--- src/rtl/fw_rule_lookup_if.sv ---
// rtl/fw_rule_lookup_if.sv - key/result and SRAM read-port bundle for fw_rule_lookup
// Optional stats signals exist only when FW_LOOKUP_STATS_EN is defined.
interface fw_rule_lookup_if #(
   parameter int SRAM_ADDR_WIDTH = 19
) ();
   logic                       lookup_req;
   logic [55:0]                lookup_key;
   logic                       lookup_rdy;
   logic                       result_vld;
   logic                       result_hit;
   logic                       result_deny;
   logic [7:0]                 result_idx;
   logic                       result_err;
   logic                       rd_0_req;
   logic [SRAM_ADDR_WIDTH-1:0] rd_0_addr;
   logic                       rd_0_ack;
   logic                       rd_0_vld;
   logic [63:0]                rd_0_data;
`ifdef FW_LOOKUP_STATS_EN
   logic [31:0]                stat_hits;
   logic [31:0]                stat_misses;
   logic [31:0]                stat_errs;
`endif

   // master: packet path plus arbiter side; slave: the lookup engine
   modport master (
      output lookup_req, lookup_key, rd_0_ack, rd_0_vld, rd_0_data,
      input  lookup_rdy, result_vld, result_hit, result_deny, result_idx, result_err,
      input  rd_0_req, rd_0_addr
`ifdef FW_LOOKUP_STATS_EN
      , input stat_hits, stat_misses, stat_errs
`endif
   );

   modport slave (
      input  lookup_req, lookup_key, rd_0_ack, rd_0_vld, rd_0_data,
      output lookup_rdy, result_vld, result_hit, result_deny, result_idx, result_err,
      output rd_0_req, rd_0_addr
`ifdef FW_LOOKUP_STATS_EN
      , output stat_hits, stat_misses, stat_errs
`endif
   );
endinterface

--- src/rtl/fw_rule_lookup.sv ---
// rtl/fw_rule_lookup.sv - first-match firewall rule scan over SRAM read port rd_0
// Define FW_LOOKUP_STATS_EN to add saturating hit/miss/error counters.
module fw_rule_lookup #(
   parameter int SRAM_ADDR_WIDTH = 19,
   parameter int RULE_BASE       = 0,
   parameter int NUM_RULES       = 64,
   parameter int VLD_TIMEOUT     = 15
) (
   input logic             clk,
   input logic             reset,
   fw_rule_lookup_if.slave bus
);
   typedef enum logic [2:0] {
      S_IDLE, S_ISSUE, S_ACK_CHK, S_WAIT_VLD, S_CHECK, S_DONE
   } state_t;

   localparam int          WD_W        = $clog2(VLD_TIMEOUT + 1);
   localparam logic [63:0] PARITY_MARK = 64'h0000_0000_DEAD_BEEF;

   state_t                     r_state;
   logic [55:0]                r_key;
   logic [63:0]                r_data;
   logic [7:0]                 r_idx;
   logic [WD_W-1:0]            r_wd;
   logic                       r_rd_req;
   logic [SRAM_ADDR_WIDTH-1:0] r_rd_addr;
   logic                       r_res_vld;
   logic                       r_res_hit;
   logic                       r_res_deny;
   logic                       r_res_err;
   logic [7:0]                 r_res_idx;

   logic w_parity;
   logic w_valid;
   logic w_ip_ok;
   logic w_port_ok;
   logic w_proto_ok;
   logic w_match;
   logic w_last;

   function automatic logic [SRAM_ADDR_WIDTH-1:0] f_rule_addr(input logic [7:0] i);
      return SRAM_ADDR_WIDTH'(RULE_BASE + int'(i));
   endfunction

   // Zero-valued rule fields act as wildcards
   assign w_parity   = (r_data == PARITY_MARK);
   assign w_valid    = r_data[7];
   assign w_ip_ok    = (r_data[63:32] == 32'd0) || (r_data[63:32] == r_key[55:24]);
   assign w_port_ok  = (r_data[31:16] == 16'd0) || (r_data[31:16] == r_key[23:8]);
   assign w_proto_ok = (r_data[15:8]  == 8'd0)  || (r_data[15:8]  == r_key[7:0]);
   assign w_match    = !w_parity && w_valid && w_ip_ok && w_port_ok && w_proto_ok;
   assign w_last     = (r_idx == 8'(NUM_RULES - 1));

   assign bus.lookup_rdy  = (r_state == S_IDLE) && !reset;
   assign bus.rd_0_req    = r_rd_req;
   assign bus.rd_0_addr   = r_rd_addr;
   assign bus.result_vld  = r_res_vld;
   assign bus.result_hit  = r_res_hit;
   assign bus.result_deny = r_res_deny;
   assign bus.result_idx  = r_res_idx;
   assign bus.result_err  = r_res_err;

   always_ff @(posedge clk) begin
      if (reset) begin
         r_state    <= S_IDLE;
         r_key      <= '0;
         r_data     <= '0;
         r_idx      <= '0;
         r_wd       <= '0;
         r_rd_req   <= 1'b0;
         r_rd_addr  <= '0;
         r_res_vld  <= 1'b0;
         r_res_hit  <= 1'b0;
         r_res_deny <= 1'b0;
         r_res_err  <= 1'b0;
         r_res_idx  <= '0;
      end else begin
         r_rd_req  <= 1'b0;
         r_res_vld <= 1'b0;
         case (r_state)
            S_IDLE: begin
               if (bus.lookup_req) begin
                  r_key     <= bus.lookup_key;
                  r_idx     <= '0;
                  r_rd_addr <= f_rule_addr(8'd0);
                  r_rd_req  <= 1'b1;
                  r_state   <= S_ISSUE;
               end
            end
            S_ISSUE: r_state <= S_ACK_CHK;
            S_ACK_CHK: begin
               if (bus.rd_0_ack) begin
                  r_wd    <= WD_W'(1);
                  r_state <= S_WAIT_VLD;
               end else begin
                  // Lost arbitration: re-pulse the same address
                  r_rd_req <= 1'b1;
                  r_state  <= S_ISSUE;
               end
            end
            S_WAIT_VLD: begin
               if (bus.rd_0_vld) begin
                  r_data  <= bus.rd_0_data;
                  r_state <= S_CHECK;
               end else if (r_wd == WD_W'(VLD_TIMEOUT - 1)) begin
                  r_res_vld  <= 1'b1;
                  r_res_hit  <= 1'b0;
                  r_res_deny <= 1'b1;
                  r_res_err  <= 1'b1;
                  r_res_idx  <= r_idx;
                  r_state    <= S_DONE;
               end else begin
                  r_wd <= r_wd + WD_W'(1);
               end
            end
            S_CHECK: begin
               if (w_parity || !w_valid || w_match || w_last) begin
                  r_res_vld  <= 1'b1;
                  r_res_hit  <= w_match;
                  r_res_deny <= w_match ? r_data[6] : 1'b1;
                  r_res_err  <= w_parity;
                  r_res_idx  <= r_idx;
                  r_state    <= S_DONE;
               end else begin
                  r_idx     <= r_idx + 8'd1;
                  r_rd_addr <= f_rule_addr(r_idx + 8'd1);
                  r_rd_req  <= 1'b1;
                  r_state   <= S_ISSUE;
               end
            end
            S_DONE:  r_state <= S_IDLE;
            default: r_state <= S_IDLE;
         endcase
      end
   end

`ifdef FW_LOOKUP_STATS_EN
   logic [31:0] r_stat_hits;
   logic [31:0] r_stat_misses;
   logic [31:0] r_stat_errs;

   // An errored lookup counts only as an error, never as a miss
   always_ff @(posedge clk) begin
      if (reset) begin
         r_stat_hits   <= '0;
         r_stat_misses <= '0;
         r_stat_errs   <= '0;
      end else if (r_res_vld) begin
         if (r_res_err) begin
            if (r_stat_errs != 32'hFFFF_FFFF) r_stat_errs <= r_stat_errs + 32'd1;
         end else if (r_res_hit) begin
            if (r_stat_hits != 32'hFFFF_FFFF) r_stat_hits <= r_stat_hits + 32'd1;
         end else begin
            if (r_stat_misses != 32'hFFFF_FFFF) r_stat_misses <= r_stat_misses + 32'd1;
         end
      end
   end

   assign bus.stat_hits   = r_stat_hits;
   assign bus.stat_misses = r_stat_misses;
   assign bus.stat_errs   = r_stat_errs;
`endif
endmodule

--- src/flat_wrapper.sv ---
// flat-port wrapper written by rule: the top's interface ports become plain ports
module fw_rule_lookup_flat 
#(
   parameter int SRAM_ADDR_WIDTH = 19,
   parameter int RULE_BASE       = 0,
   parameter int NUM_RULES       = 64,
   parameter int VLD_TIMEOUT     = 15
)
  (clk, reset, bus_lookup_req, bus_lookup_key, bus_rd_0_ack, bus_rd_0_vld, bus_rd_0_data, bus_lookup_rdy, bus_result_vld, bus_result_hit, bus_result_deny, bus_result_idx, bus_result_err, bus_rd_0_req, bus_rd_0_addr);
  fw_rule_lookup_if #(.SRAM_ADDR_WIDTH(SRAM_ADDR_WIDTH)) bus_i ();
  input logic clk;
  input logic reset;
  input wire logic [$bits(bus_i.lookup_req)-1:0] bus_lookup_req;
  input wire logic [$bits(bus_i.lookup_key)-1:0] bus_lookup_key;
  input wire logic [$bits(bus_i.rd_0_ack)-1:0] bus_rd_0_ack;
  input wire logic [$bits(bus_i.rd_0_vld)-1:0] bus_rd_0_vld;
  input wire logic [$bits(bus_i.rd_0_data)-1:0] bus_rd_0_data;
  output wire logic [$bits(bus_i.lookup_rdy)-1:0] bus_lookup_rdy;
  output wire logic [$bits(bus_i.result_vld)-1:0] bus_result_vld;
  output wire logic [$bits(bus_i.result_hit)-1:0] bus_result_hit;
  output wire logic [$bits(bus_i.result_deny)-1:0] bus_result_deny;
  output wire logic [$bits(bus_i.result_idx)-1:0] bus_result_idx;
  output wire logic [$bits(bus_i.result_err)-1:0] bus_result_err;
  output wire logic [$bits(bus_i.rd_0_req)-1:0] bus_rd_0_req;
  output wire logic [$bits(bus_i.rd_0_addr)-1:0] bus_rd_0_addr;
  assign bus_i.lookup_req = bus_lookup_req;
  assign bus_i.lookup_key = bus_lookup_key;
  assign bus_i.rd_0_ack = bus_rd_0_ack;
  assign bus_i.rd_0_vld = bus_rd_0_vld;
  assign bus_i.rd_0_data = bus_rd_0_data;
  assign bus_lookup_rdy = bus_i.lookup_rdy;
  assign bus_result_vld = bus_i.result_vld;
  assign bus_result_hit = bus_i.result_hit;
  assign bus_result_deny = bus_i.result_deny;
  assign bus_result_idx = bus_i.result_idx;
  assign bus_result_err = bus_i.result_err;
  assign bus_rd_0_req = bus_i.rd_0_req;
  assign bus_rd_0_addr = bus_i.rd_0_addr;
  fw_rule_lookup #(.SRAM_ADDR_WIDTH(SRAM_ADDR_WIDTH), .RULE_BASE(RULE_BASE), .NUM_RULES(NUM_RULES), .VLD_TIMEOUT(VLD_TIMEOUT)) u_core (.clk(clk), .reset(reset), .bus(bus_i));
endmodule
--- config.mk ---
export PLATFORM = ihp-sg13g2
export DESIGN_NAME = fw_rule_lookup_flat
export DESIGN_NICKNAME = d
export VERILOG_FILES = /design/src/rtl/fw_rule_lookup_if.sv /design/src/rtl/fw_rule_lookup.sv /design/src/flat_wrapper.sv
export SDC_FILE = /design/constraint.sdc
export NUM_CORES = 1
export LEC_CHECK = 0
export BUFFER_PORTS_ARGS = -buffer_cell sg13g2_buf_2
export CORE_ASPECT_RATIO = 1.25
export CORE_MARGIN = 22
export CORE_UTILIZATION = 56
export CTS_CLUSTER_SIZE = 4
export DETAILED_ROUTE_END_ITERATION = 8
export PLACE_DENSITY = 0.82
export RECOVER_POWER = 100
export REMOVE_ABC_BUFFERS = 1
export SYNTH_ARGS = -nofsm -noshare
export SYNTH_HDL_FRONTEND = slang
export SYNTH_SLANG_ARGS = --single-unit
--- constraint.sdc ---
create_clock -name clk -period 1.75 [get_ports clk]
set_input_delay 0.4375 -clock clk [delete_from_list [all_inputs] [get_ports clk]]
set_output_delay 0.4375 -clock clk [all_outputs]
set_load 0.02 [all_outputs]
--- ihp-sg13g2_excerpts/config.mk ---
# Some lines of ihp-sg13g2/config.mk
# The design's config.mk overrides what is set with ?=.
export DONT_USE_CELLS += \
sg13g2_lgcp_1 \
sg13g2_sighold \
sg13g2_slgcp_1 \
sg13g2_dfrbp_2
export IO_PLACER_V ?= Metal2
export IO_PLACER_H ?= Metal3
export CORE_MARGIN ?= 17.5
export PLACE_DENSITY ?= 0.65
export MIN_ROUTING_LAYER    ?= Metal2
export MAX_ROUTING_LAYER    ?= Metal5
--- ihp-sg13g2_excerpts/tech.lef ---
# Some lines of ihp-sg13g2/lef/sg13g2_tech.lef
LAYER Metal1
  TYPE ROUTING ;
  DIRECTION HORIZONTAL ;
  PITCH 0.42 ;
  WIDTH 0.16 ;
END Metal1
LAYER Metal2
  TYPE ROUTING ;
  DIRECTION VERTICAL ;
  PITCH 0.48 ;
  WIDTH 0.20 ;
END Metal2
LAYER Metal3
  TYPE ROUTING ;
  DIRECTION HORIZONTAL ;
  PITCH 0.42 ;
  WIDTH 0.20 ;
END Metal3
LAYER Metal4
  TYPE ROUTING ;
  DIRECTION VERTICAL ;
  PITCH 0.48 ;
  WIDTH 0.20 ;
END Metal4
LAYER Metal5
  TYPE ROUTING ;
  DIRECTION HORIZONTAL ;
  PITCH 0.42 ;
  WIDTH 0.20 ;
END Metal5
# Some lines of ihp-sg13g2/lef/sg13g2_stdcell.lef
SITE CoreSite
  CLASS CORE ;
  SIZE 0.48 BY 3.78 ;
END CoreSite
--- ihp-sg13g2_excerpts/setRC.tcl ---
# Some lines of ihp-sg13g2/setRC.tcl
# kohm/um and pF/um, for estimates until the routed wires are extracted.
set_layer_rc -layer Metal2 -resistance 2.53519E-03 -capacitance 1.69121E-04
set_layer_rc -layer Metal3 -resistance 1.54329E-03 -capacitance 1.82832E-04
set_layer_rc -layer Metal4 -resistance 6.31424E-04 -capacitance 1.66454E-04
set_layer_rc -layer Metal5 -resistance 6.84051E-04 -capacitance 8.57431E-05
set_wire_rc -signal -resistance 2.07259E-03 -capacitance 1.73072E-04
set_wire_rc -clock -resistance 2.48603E-03 -capacitance 1.44812E-04
--- ihp-sg13g2_excerpts/cells.lib ---
/* Parts of the Liberty data used for synthesis and timing (excerpt, values as in the source). It
   holds, for a selection of cell families, the type with the most total area after synthesis of the
   first run. It also covers part of the worst setup path after layout of the first run. Some of
   that path's arcs have their delay table, with only the index points near the path's slews and
   loads. Of an arc's conditions, only those that set its delay on the path are kept. Everything
   else is left out. */
/* ihp-sg13g2/lib/sg13g2_stdcell_typ_1p20V_25C.lib */
library (sg13g2_stdcell_typ_1p20V_25C) {
  delay_model : table_lookup;
  capacitive_load_unit (1,pf);
  leakage_power_unit : "1pW";
  time_unit : "1ns";
  voltage_unit : "1V";
  nom_temperature : 25;
  nom_voltage : 1.2;
  operating_conditions (sg13g2_stdcell_typ_1p20V_25C) {
    process : 1;
    temperature : 25;
    voltage : 1.2;
  }
  lu_table_template (TIMING_DELAY_7x7ds1) {
    variable_1 : input_net_transition;
    variable_2 : total_output_net_capacitance;
  }
  cell (sg13g2_a21o_1) {
    area : 12.7008;
    pin (X) {
      direction : "output";
      function : "((A1*A2)+B1)";
      timing () {
        related_pin : "A1";
        timing_sense : positive_unate;
        timing_type : combinational;
        when : "!B1";
        cell_fall (TIMING_DELAY_7x7ds1) {
          index_1 ("0.174, 0.3294");
          index_2 ("0.001, 0.0234");
          values ( \
            "0.142003, 0.208081", \
            "0.171254, 0.24099" \
          );
        }
      }
    }
    pin (A1) {
      direction : "input";
      capacitance : 0.00271758;
    }
    pin (A2) {
      direction : "input";
      capacitance : 0.00280734;
    }
    pin (B1) {
      direction : "input";
      capacitance : 0.00263163;
    }
  }
  cell (sg13g2_a21oi_1) {
    area : 9.072;
    cell_leakage_power : 114.477;
    pin (Y) {
      direction : "output";
      function : "!((A1*A2)+B1)";
    }
    pin (A1) {
      direction : "input";
      capacitance : 0.00301392;
    }
    pin (A2) {
      direction : "input";
      capacitance : 0.00304949;
    }
    pin (B1) {
      direction : "input";
      capacitance : 0.00287829;
    }
  }
  cell (sg13g2_buf_2) {
    area : 9.072;
    pin (X) {
      direction : "output";
      function : "A";
      timing () {
        related_pin : "A";
        timing_sense : positive_unate;
        timing_type : combinational;
        cell_fall (TIMING_DELAY_7x7ds1) {
          index_1 ("0.0186, 0.0966");
          index_2 ("0.001, 0.0468");
          values ( \
            "0.0610477, 0.122568", \
            "0.0973287, 0.160149" \
          );
        }
      }
    }
    pin (A) {
      direction : "input";
      capacitance : 0.00261926;
    }
  }
  cell (sg13g2_dfrbpq_1) {
    area : 48.9888;
    cell_leakage_power : 510.516;
    pin (Q) {
      direction : "output";
      function : "IQ";
      timing () {
        related_pin : "CLK";
        timing_sense : non_unate;
        timing_type : rising_edge;
        cell_fall (TIMING_DELAY_7x7ds1) {
          index_1 ("0.0186, 0.0966");
          index_2 ("0.0234, 0.039, 0.0648");
          values ( \
            "0.209118, 0.243731, 0.300859", \
            "0.246853, 0.281603, 0.338701" \
          );
        }
      }
    }
    pin (CLK) {
      direction : "input";
      capacitance : 0.00276968;
    }
    pin (D) {
      direction : "input";
      capacitance : 0.00141962;
    }
    pin (RESET_B) {
      direction : "input";
      capacitance : 0.00508666;
    }
    ff (IQ,IQN) {
      clear : "RESET_B'";
      clocked_on : "CLK";
      next_state : "D";
    }
  }
  cell (sg13g2_nand2_1) {
    area : 7.2576;
    cell_leakage_power : 81.2456;
    pin (Y) {
      direction : "output";
      function : "!(A*B)";
    }
    pin (A) {
      direction : "input";
      capacitance : 0.00288593;
    }
    pin (B) {
      direction : "input";
      capacitance : 0.00297812;
    }
  }
  cell (sg13g2_nor4_2) {
    area : 21.7728;
    pin (Y) {
      direction : "output";
      function : "!(A+B+C+D)";
      timing () {
        related_pin : "A";
        timing_sense : negative_unate;
        timing_type : combinational;
        cell_rise (TIMING_DELAY_7x7ds1) {
          index_1 ("0.0186, 0.0966");
          index_2 ("0.001, 0.0468");
          values ( \
            "0.111204, 0.386114", \
            "0.13666, 0.41212" \
          );
        }
      }
    }
    pin (A) {
      direction : "input";
      capacitance : 0.00575888;
    }
    pin (B) {
      direction : "input";
      capacitance : 0.00571716;
    }
    pin (C) {
      direction : "input";
      capacitance : 0.00567206;
    }
    pin (D) {
      direction : "input";
      capacitance : 0.00553397;
    }
  }
  cell (sg13g2_o21ai_1) {
    area : 9.072;
    pin (Y) {
      direction : "output";
      function : "!((A1+A2)*B1)";
      timing () {
        related_pin : "A1";
        timing_sense : negative_unate;
        timing_type : combinational;
        cell_rise (TIMING_DELAY_7x7ds1) {
          index_1 ("0.0186, 0.0966, 0.174");
          index_2 ("0.001, 0.0234");
          values ( \
            "0.0668415, 0.223627", \
            "0.0953483, 0.256032", \
            "0.113884, 0.283765" \
          );
        }
      }
    }
    pin (A1) {
      direction : "input";
      capacitance : 0.00337155;
    }
    pin (A2) {
      direction : "input";
      capacitance : 0.0033406;
    }
    pin (B1) {
      direction : "input";
      capacitance : 0.00320963;
    }
  }
  cell (sg13g2_xor2_1) {
    area : 14.5152;
    pin (X) {
      direction : "output";
      function : "(A^B)";
      timing () {
        related_pin : "A";
        timing_sense : positive_unate;
        timing_type : combinational;
        when : "!B";
        cell_fall (TIMING_DELAY_7x7ds1) {
          index_1 ("0.0186, 0.0966");
          index_2 ("0.001, 0.0234, 0.039");
          values ( \
            "0.0876569, 0.14919, 0.184604", \
            "0.116582, 0.179129, 0.214719" \
          );
        }
      }
    }
    pin (A) {
      direction : "input";
      capacitance : 0.00574527;
    }
    pin (B) {
      direction : "input";
      capacitance : 0.00513561;
    }
  }
}
== Cells and area after synthesis of the first run, for the excerpt's cell types ==
{| class="wikitable"
|+ Cells by type
! cell type !! count !! area (µm²)
|-
| dfrbpq_1 || 148 || 7,250.3
|-
| nand2_1 || 261 || 1,894.2
|-
| a21oi_1 || 145 || 1,315.4
|-
| xor2_1 || 24 || 348.4
|-
| nor4_2 || 7 || 152.4
|-
| o21ai_1 || 9 || 81.6
|-
| a21o_1 || 6 || 76.2
|-
| buf_2 || 6 || 54.4
|-
| other types (23) || 245 || 2,554.5
|-
| total || 851 || 13,727.6
|}

== Slew, load and delay along the final worst setup path of the first run ==
Loads are pin plus wire capacitance. Wire resistance can move a delay away from a plain table lookup.

* Path kind: reg2reg
* Launch clock arrival: 0.3626 ns

{| class="wikitable"
|+ Arcs
! cell type !! timing arc !! transitions !! wire delay to the input (ns) !! slew at the input (ns) !! load (pF) !! cell delay (ns)
|-
| dfrbpq_1 || CLK to Q || rise to fall || 0.0000 || 0.0250 || 0.0243 || 0.2140
|-
| xor2_1 || A to X || fall to fall || 0.0003 || 0.0802 || 0.0085 || 0.1314
|-
| nor4_2 || A to Y || fall to rise || 0.0001 || 0.0741 || 0.0080 || 0.1713
|-
| nand4_1 || C to Y || rise to fall || 0.0001 || 0.1295 || 0.0139 || 0.2190
|-
| a21o_1 || A1 to X || fall to fall || 0.0003 || 0.1886 || 0.0119 || 0.1771
|-
| o21ai_1 || A1 to Y || fall to rise || 0.0001 || 0.0540 || 0.0165 || 0.1896
|-
| o21ai_1 || A2 to Y || rise to fall || 0.0002 || 0.1942 || 0.0101 || 0.1285
|-
| buf_2 || A to X || fall to fall || 0.0001 || 0.0867 || 0.0275 || 0.1288
|-
| a221oi_1 || A2 to Y || fall to rise || 0.0003 || 0.0551 || 0.0023 || 0.1443
|}

* Data arrival time: 1.8680 ns
* Required time: 1.9723 ns
* Slack: 0.1043 ns

==> results of run 1 <==
power groups by stage:
| stage | Clock (mW) | Sequential (mW) | Combinational (mW) |
|---|---|---|---|
| finish | 3.92 | 4.76 | 0.576 |
| global route | 4.09 | 4.77 | 0.641 |
| CTS | 3.93 | 4.76 | 0.578 |
| detailed placement | 0 | 4.80 | 0.571 |
| global placement | 0 | 4.79 | 0.562 |
| floorplan | 0 | 4.78 | 0.300 |
cell families after synthesis:
| group | synth area share (%) |
|---|---|
| AOI/OAI and AO/OA | 11.7 |
| and+or+nand+nor | 22.9 |
| muxes | 2.11 |
| other | 0.106 |
| xor gates and xnor gates | 5.92 |
| DFF | 52.8 |
| buffers and inverters | 4.51 |
worst register-to-register path, stage delays in order, from the launching register on:
cell	delay [ps]
dfrbpq_1	210
xor2_1	130
nor4_2	170
nand4_1	220
a21o_1	180
o21ai_1	190
o21ai_1	130
buf_2	130
a221oi_1	140
layout by cell type, fill, tap and decap left out, drive strengths merged:
cell type | netlist | final
a21oi | 147 | 147
xnor2 | 32 | 32
and4 | 3 | 3
xor2 | 24 | 24
nand4 | 17 | 17
o21ai | 9 | 9
nor2b | 19 | 19
nor4 | 27 | 27
a21o | 6 | 6
or4 | 6 | 6
buf | 71 | 281
mux2 | 16 | 16
a221oi | 4 | 4
tiehi | 1 | 148
nor3 | 8 | 8
inv | 10 | 22
tielo | 1 | 11
or2 | 1 | 1
nor2 | 17 | 17
nand3 | 8 | 8
a22oi | 4 | 4
dfrbpq | 148 | 148
and3 | 1 | 1
and2 | 10 | 10
nand2 | 261 | 261
repair_timing:
item	in CTS	in global routing
resized for setup	0	4
endpoints found under the hold margin	0	0
endpoints found under the setup margin	0	17
setup buffers	0	1
stage by stage:
| step | utilization, % | power (mW) | TNS [ps] | setup slack [ps] |
|---|---|---|---|---|
| after detailed placement | 67.4 | 5.37 | 0 | 61.8 |
| after global routing | 73.4 | 9.50 | -33.5 | -22.4 |
| final | 73.4 | 9.25 | 0 | 104 |
| after floorplan | - | 5.08 | -23710 | -370 |
| after global placement | 67.4 | 5.35 | 0 | 70.4 |
| after CTS | 73.8 | 9.27 | 0 | 31.9 |
state kept, by name, indices dropped and copies added (netlist names):
name,count
u_core.r_data,64
u_core.bus.result_hit,1
u_core.bus.result_idx,8
u_core.bus.result_err,1
u_core.bus.result_vld,1
u_core.r_wd,4
u_core.r_state,3
u_core.bus.rd_0_addr,8
u_core.r_key,56
u_core.bus.rd_0_req,1
u_core.bus.result_deny,1
routing by layer:
| metal | global-route usage (%) | vias to the layer above | wire length, um |
|---|---|---|---|
| Metal1 | - | 3563 | - |
| Metal2 | 27.5 | 3037 | 17000 |
| Metal3 | 14.3 | 175 | 12300 |
| Metal4 | 0.300 | 0 | 1120 |
| Metal5 | 0 | - | 0 |
worst paths after layout:
path / start / to / slack (ps) / cells after the start
worst max-delay path: u_core.r_data[28] / u_core.bus.result_deny / 100 / 8
worst min-delay path: bus_lookup_key[15] / u_core.r_key[15] / 240 / 3
worst max register to register: u_core.r_data[28] / u_core.bus.result_deny / 100 / 8
worst min register to register: u_core.r_key[15] / u_core.r_key[15] / 300 / 2
layout make-up:
class | count | area share [%]
clock buffers | 49 | 8.43
clock inverters | 12 | 0.366
inverters | 10 | 0.305
multi-input cells | 620 | 32.8
flip-flops and latches | 148 | 40.7
tie cells | 159 | 6.47
repair buffers | 232 | 10.9
==> key figures, run 1 <==
Yosys
  – #FFs+latches synth: 148
  – Syn Area/Cell: 16.1 um2
  – Area leader, netlist: dfrbpq_1
  – Top FF cell, synth: dfrbpq_1
  – Post-synthesis cell count: 851
  – Synth Cell Area: 13700 um2
  – Top cell type's share of synthesized area: 52.8%
  – Yosys warns: 1
  – Top post-synthesis cells by count: nand2_1, dfrbpq_1, a21oi_1
  – Area contributors post-synth: dfrbpq_1, nand2_1, a21oi_1, xnor2_1, buf_1
  – Count leader, synth: nand2_1
  – Sequential area share after synthesis: 52.8%
  – Netlist cell types: 31

Worst setup path
  – CP max stage cell: nand4_1
  – Worst-path fanout max: 5
  – Required @ worst endpoint: 1970 ps
  – Data arrival time of the critical path: 1870 ps
  – Crit path launch type: flop
  – Buf/Inv on CP: 1
  – Top delay family on crit path: compound AO/OA/AOI/OAI gates
  – CP peak stage delay: 220 ps
  – Most frequent cell on the critical path: o21ai_1
  – Crit Path Class: flop to flop
  – Worst Setup End Kind: flop
  – Ordered list of cells on the worst path: xor2_1 > nor4_2 > nand4_1 > a21o_1 > o21ai_1 > o21ai_1 > buf_2 > a221oi_1

Routing
  – DRC Markers: 0
  – Wirelength per Cell: 24.8 um
  – TritonRoute pass-1 iters: 4
  – Vias/cell: 5.51
  – Detailed Route Iter0 Violations: 332
  – Via count: 6775
  – Final wirelength: 30.5 mm
  – ANT nets after route: 0

Power and ir drop
  – Cell Pwr Density: 519 nW/um2
  – Comb power frac: 6.2%
  – Worst vdd rail ir drop: 11.8 mV
  – LEAKAGE: 509 nW
  – Clock network power share: 42.3%
  – Int Pwr: 7.68 mW
  – Flop pwr share: 51.4%
  – Switching power: 1.57 mW
  – Switching Share: 16.9%

Cells and area
  – ANT cells: 0
  – Multi-input logic area: 5860 um2
  – Final instance area: 17800 um2
  – Register Area: 7250 um2
  – Nets: 1345
  – Fin cells: 1230
  – Filler cell count: 1132
  – Share of cells above drive strength 1: 15.5%
  – Area Growth Syn to Fin: 29.9%

Global routing
  – First-pass GRT wire length: 46.7 mm
  – Initial antenna violation count: 0
  – Pin count of the biggest net entering global routing: 17
  – Vias in the first global route: 6980
  – Remaining Overflow, GRT: 0
  – GRT Overall Usage: 10.1%

Clocking
  – Root Driver: buf_8
  – Clock Pin Slew Worst Setup and Hold Paths: 30 ps
  – CTS Hold Buffers Added: 0
  – Max clock buf depth: 3
  – Clock insertion delay at the later pin of the skew report: 360 ps
  – Sink Count: 148
  – CTS tree: built
  – TritonCTS Buffers: 49
  – CTS HTree Levels: 5

Floorplan
  – TAP cells: 0
  – Core ar.: 24300 um2
  – Die area: 40300 um2
  – Starting Density: 56.5%
  – Row count: 46
  – DIE WIDTH: 184 um
  – # IOs: 158
  – Chip height: 219 um

STA
  – Final worst path period share: 94.0%
  – Max-fanout violation count: 1
  – Fin Clk Skew: 4.54 ps
  – Hold Vio Cnt, Final: 0
  – Min cycle time layout: 1650 ps
  – Fmax: 608 MHz
  – Slew @ Worst Pin: 326 ps
  – Finish-stage setup viols: 0
  – Fin Hold WS: 242 ps
  – Max-slew violations: 0
  – Slew Limit Headroom: 87.0%

Placed design
  – Placed cell area: 16400 um2
  – GP Congestion: 0.541
  – Dpl cells: 1168
  – Dpl hpwl: 23.8 mm
  – I/O Buffers: 146

Run status
  – Status: finished with violations
  – Failing checks: max-fanout violations

Min path
  – Worst hold path class: input port to flop

Job
  – Max cap viols: 0
(Power assumes the default switching activity.)
==> run 2, diff against run 1 <==
==> constraint.sdc (replaced) <==
create_clock -name clk -period 1.81 [get_ports clk]
set_input_delay 0.4525 -clock clk [delete_from_list [all_inputs] [get_ports clk]]
set_output_delay 0.4525 -clock clk [all_outputs]
set_load 0.02 [all_outputs]
==> run 2 against run 1 <==
Effect of this change:
- the run still ends with max-fanout violations unresolved
- critical path type unchanged
- highest routed layer unchanged
- count of clock-buffer cells in the layout is the same
- sequential power shrank 3%
- sequential share of layout area shrank 0.11 points
==> key figures, run 2 (same netlist as run 1, synthesis figures left out) <==
Clocking
  – CTS HTree Levels: 5
  – TritonCTS Buffers: 49
  – CTS tree: built
  – Max clock buf depth: 3
  – Clock Pin Slew Worst Setup and Hold Paths: 30 ps
  – Sink Count: 148
  – Root Driver: buf_8
  – Clock insertion delay at the later pin of the skew report: 370 ps

Cells and area
  – Area Growth Syn to Fin: 30.3%
  – Max reg flops: 64
  – Commonest non-fill, non-tap cell in the layout: nand2_1
  – Top reg by flops: u_core.r_data
  – Commonest cells after routing, fill and taps aside: nand2_1, dfrbpq_1, tiehi
  – Fin cells: 1234
  – ANT cells: 0
  – Share of cells above drive strength 1: 15.7%
  – Nets: 1349
  – Largest registers: u_core.r_data x64, u_core.r_key x56

STA
  – Slew @ Worst Pin: 300 ps
  – Fin Hold WS: 253 ps
  – Max-slew violations: 0
  – Finish-stage setup viols: 0
  – RSZ-0062 raised after global routing: no
  – Fin Clk Skew: 15.1 ps
  – Final setup TNS: 0 ps
  – Fmax: 599 MHz
  – Final worst path period share: 92.3%
  – Slew Limit Headroom: 88.0%
  – Hold Vio Cnt, Final: 0
  – Max-fanout violation count: 1
  – Min cycle time layout: 1670 ps

Global routing
  – Pin count of the biggest net entering global routing: 17
  – First-pass GRT wire length: 46.5 mm
  – GRT Overall Usage: 10.1%
  – Initial antenna violation count: 0
  – Remaining Overflow, GRT: 0
  – Vias in the first global route: 6808

Floorplan
  – TAP cells: 0
  – Die area: 40300 um2
  – # IOs: 158
  – Core ar.: 24300 um2
  – Chip height: 219 um
  – Row count: 46
  – DIE WIDTH: 184 um
  – Starting Density: 56.5%

Power and ir drop
  – Worst vdd rail ir drop: 9.56 mV
  – Cell Pwr Density: 501 nW/um2
  – LEAKAGE: 506 nW

Routing
  – Metal4 WL: 1.09 mm
  – Vias/cell: 5.51
  – Detailed Route Iter0 Violations: 345
  – Metal3 WL post-DR: 12.2 mm
  – WL Metal2: 17.6 mm
  – TritonRoute pass-1 iters: 4
  – DRC Markers: 0
  – Wirelength per Cell: 25.0 um
  – ANT nets after route: 0
  – Via count: 6801
  – Final wirelength: 30.9 mm

Placed design
  – Dpl cells: 1171
  – Dpl hpwl: 24.0 mm
  – I/O Buffers: 146
  – GP Congestion: 0.547

Worst setup path
  – Setup crit start: u_core.r_data[14]
  – CP max stage cell: dfrbpq_1
  – Capture point of the worst path: u_core.bus.result_deny
  – Ordered list of cells on the worst path: xor2_1 > nor4_1 > a22oi_1 > a21o_1 > o21ai_1 > o21ai_1 > buf_2 > a221oi_1
  – Worst Setup End Kind: flop
  – R2R cell count: 8
  – CP peak stage delay: 220 ps
  – R2r endpoint: u_core.bus.result_deny
  – Most frequent cell on the critical path: o21ai_1
  – Crit Path Class: flop to flop
  – Reg2reg start: u_core.r_data[14]
  – Worst-path fanout max: 6
  – R2r setup slk: 140 ps
  – Crit path launch type: flop
  – Data arrival time of the critical path: 1890 ps
  – Required @ worst endpoint: 2030 ps

Run status
  – Failing checks: max-fanout violations
  – Status: finished with violations

Min path
  – Worst hold path class: input port to flop

Job
  – Max cap viols: 0
run 2: metrics by stage:
step	cell area [um2]	setup WS (ps)	total power, mW	util [%]
after detailed placement	16400	79.8	5.19	67.3
after CTS	17900	56.6	8.96	73.8
after global placement	16300	107	5.17	67.3
after global routing	17900	14.0	9.20	73.6
after floorplan	14300	-310	4.92	-
final	17900	140	8.96	73.6
run 2: report_power, final:
| group | internal, mW | total, mW | switching (mW) |
|---|---|---|---|
| combinational | 0.239 | 0.563 | 0.323 |
| clock | 2.64 | 3.79 | 1.15 |
| sequential | 4.56 | 4.60 | 0.0462 |
run 2: how the worst min path moves through the flow:
stage                                   from               end  cells past startpoint
final                      bus_lookup_key[3]   u_core.r_key[3]                      3
after global routing      bus_lookup_key[24]  u_core.r_key[24]                      3
after CTS                 bus_lookup_key[52]  u_core.r_key[52]                      3
after detailed placement    u_core.r_key[28]  u_core.r_key[28]                      2
after global placement      u_core.r_data[2]  u_core.r_data[2]                      2
after floorplan             u_core.r_data[3]  u_core.r_data[3]                      2
run 2: layout make-up:
cell class	instances	area, um2
fill	1130	6400
clock buffer	49	1500
clock inverter	12	65.3
multi-input combinational	620	5870
inverter	10	54.4
tie	159	1150
sequential	148	7250
timing repair buffer	236	1980
run 2: critical path, delay by kind of cell, from the launching register on:
family / cells / cell delay, ps
compound gates: 5 / 850
xor+xnor: 1 / 130
buf+inv: 1 / 140
flops: 1 / 220
simple gates: 1 / 190
run 2: what timing repair did:
item / 4_1_cts / 5_1_grt
gates resized for setup: 0 / 4
setup endpoints to repair: 0 / 8
setup buffers: 0 / 2
hold buffers: 0 / 0
run 2: routing by layer:
| layer | track usage [%] | share of wire, % | vias to the layer above |
|---|---|---|---|
| Metal5 | 0 | 0 | - |
| Metal4 | 0.289 | 3.5 | 0 |
| Metal3 | 14.2 | 39 | 168 |
| Metal2 | 27.7 | 57 | 3054 |
| Metal1 | - | - | 3579 |
==> run 3, diff against run 2 <==
--- a/config.mk
+++ b/config.mk
@@ -11,6 +11,7 @@
 export CORE_UTILIZATION = 56
 export CTS_CLUSTER_SIZE = 4
 export DETAILED_ROUTE_END_ITERATION = 8
+export GPL_TIMING_DRIVEN = 0
 export PLACE_DENSITY = 0.82
 export RECOVER_POWER = 100
 export REMOVE_ABC_BUFFERS = 1
==> run 3 against run 2 <==
Effect of this change:
- the flow still finishes with violations (max-fanout violations)
- combinational power up 3%
- die area is the same
- final cell count shrank 0.32%
- total power increased by 0.29%
- via count increased by 1.1%
- non-clock buffer count decreased by 4
- maximum frequency is 3.3% lower
- clock power hardly changed
- largest power group unchanged
==> key figures, run 3 (same netlist as run 1, synthesis figures left out) <==
Cells and area
  – Filler cell count: 1118
  – Nets: 1345
  – Largest registers: u_core.r_data x64, u_core.r_key x56
  – ANT cells: 0
  – Multi-input logic area: 5890 um2
  – Area Growth Syn to Fin: 30.1%
  – Commonest cells after routing, fill and taps aside: nand2_1, dfrbpq_1, tiehi
  – Max reg flops: 64
  – Top reg by flops: u_core.r_data
  – Share of cells above drive strength 1: 16.3%
  – Commonest non-fill, non-tap cell in the layout: nand2_1
  – Register Area: 7250 um2

Run status
  – Failing checks: max-fanout violations
  – Status: finished with violations

Floorplan
  – Die area: 40300 um2
  – Core ar.: 24300 um2
  – # IOs: 158
  – Row count: 46
  – TAP cells: 0
  – Starting Density: 56.5%
  – DIE WIDTH: 184 um
  – Chip height: 219 um

Global routing
  – Vias in the first global route: 6941
  – Pin count of the biggest net entering global routing: 17
  – First-pass GRT wire length: 48.0 mm
  – Remaining Overflow, GRT: 0
  – GRT Overall Usage: 10.5%
  – Initial antenna violation count: 0

Clocking
  – CTS tree: built
  – Max clock buf depth: 3
  – CTS Hold Buffers Added: 0
  – TritonCTS Buffers: 49
  – Root Driver: buf_8
  – CTS HTree Levels: 5
  – Clock Pin Slew Worst Setup and Hold Paths: 30 ps
  – Clock insertion delay at the later pin of the skew report: 370 ps
  – Sink Count: 148

Power and ir drop
  – Cell Pwr Density: 503 nW/um2
  – LEAKAGE: 505 nW
  – Worst vdd rail ir drop: 5.14 mV
  – Overall power: 8.98 mW

Placed design
  – I/O Buffers: 146
  – Place WS: -463 ps
  – GP Congestion: 0.542
  – Dpl hpwl: 24.2 mm

Min path
  – Worst hold path class: input port to flop

Routing
  – Final wirelength: 31.6 mm
  – Via count: 6878
  – Vias/cell: 5.59
  – TritonRoute pass-1 iters: 5
  – ANT nets after route: 0
  – Detailed Route Iter0 Violations: 412
  – DRC Markers: 0
  – Wirelength per Cell: 25.7 um

Worst setup path
  – Data arrival time of the critical path: 1270 ps
  – Crit path launch type: input port
  – Crit Path Class: input port to primary output
  – Required @ worst endpoint: 1360 ps
  – Worst Setup End Kind: primary output
  – Worst-path fanout max: 8

Job
  – Max cap viols: 0

STA
  – Finish-stage setup viols: 0
  – Hold Vio Cnt, Final: 0
  – Max-slew violations: 0
  – Final worst path period share: 95.4%
  – Min cycle time layout: 1730 ps
  – Setup WS post-layout: 83.5 ps
  – Slew Limit Headroom: 86.5%
  – Max-fanout violation count: 1
  – Fmax: 579 MHz
  – Slew @ Worst Pin: 338 ps
  – Fin Clk Skew: 5.50 ps
-- run 3: per-layer routing --
layer	vias up	track usage [%]	routed length [um]
Metal1	3563	-	-
Metal2	3103	28.7	17300
Metal3	212	14.6	12700
Metal4	0	0.267	1520
Metal5	-	0	0
-- run 3: stage by stage --
| step | area [um2] | setup TNS [ps] | hold slack [ps] | instances | util [%] |
|---|---|---|---|---|---|
| after floorplan | 14300 | -19870 | 271 | 937 | - |
| after global placement | 15600 | -140610 | 289 | 1083 | 64.3 |
| after detailed placement | 16200 | -5440 | 295 | 1161 | 66.7 |
| after CTS | 17800 | 0 | 235 | 1223 | 73.3 |
| after global routing | 17900 | -54.7 | 229 | 1230 | 73.6 |
| final | 17900 | 0 | 258 | 1230 | 73.6 |
-- run 3: worst paths after layout --
kind	start	end	depth (start not counted)	slack (ps)
worst max-delay path	reset	bus_lookup_rdy	6	80
worst min-delay path	bus_lookup_key[9]	u_core.r_key[9]	3	260
worst max register to register	u_core.r_data[18]	u_core.bus.result_vld	8	120
worst min register to register	u_core.r_data[3]	u_core.r_data[3]	2	300
-- run 3: critical path: stages --
cell     delay (ps)
buf_2            80
buf_1           160
buf_1           200
buf_1           220
nor2b_1          60
buf_2           100
-- run 3: power by group --
group	internal, mW	total [mW]	switching (mW)
Sequential	4.56	4.60	0.0427
Clock	2.64	3.80	1.17
Combinational	0.241	0.578	0.337
Total	7.43	8.98	1.55
-- run 3: timing repair --
item / 4_1_cts / 5_1_grt
setup buffers: 1 / 7
endpoints found under the hold margin: 0 / 0
gates resized for setup: 8 / 10
pin swaps: 2 / 8
endpoints found under the setup margin: 27 / 40
-- run 3: final cells by class --
type / count / area share (%)
clock buffers: 49 / 8.42
clock inverters: 12 / 0.366
inverters: 10 / 0.305
multi-input cells: 620 / 32.9
flip-flops and latches: 148 / 40.6
tie cells: 159 / 6.46
repair buffers: 232 / 10.9
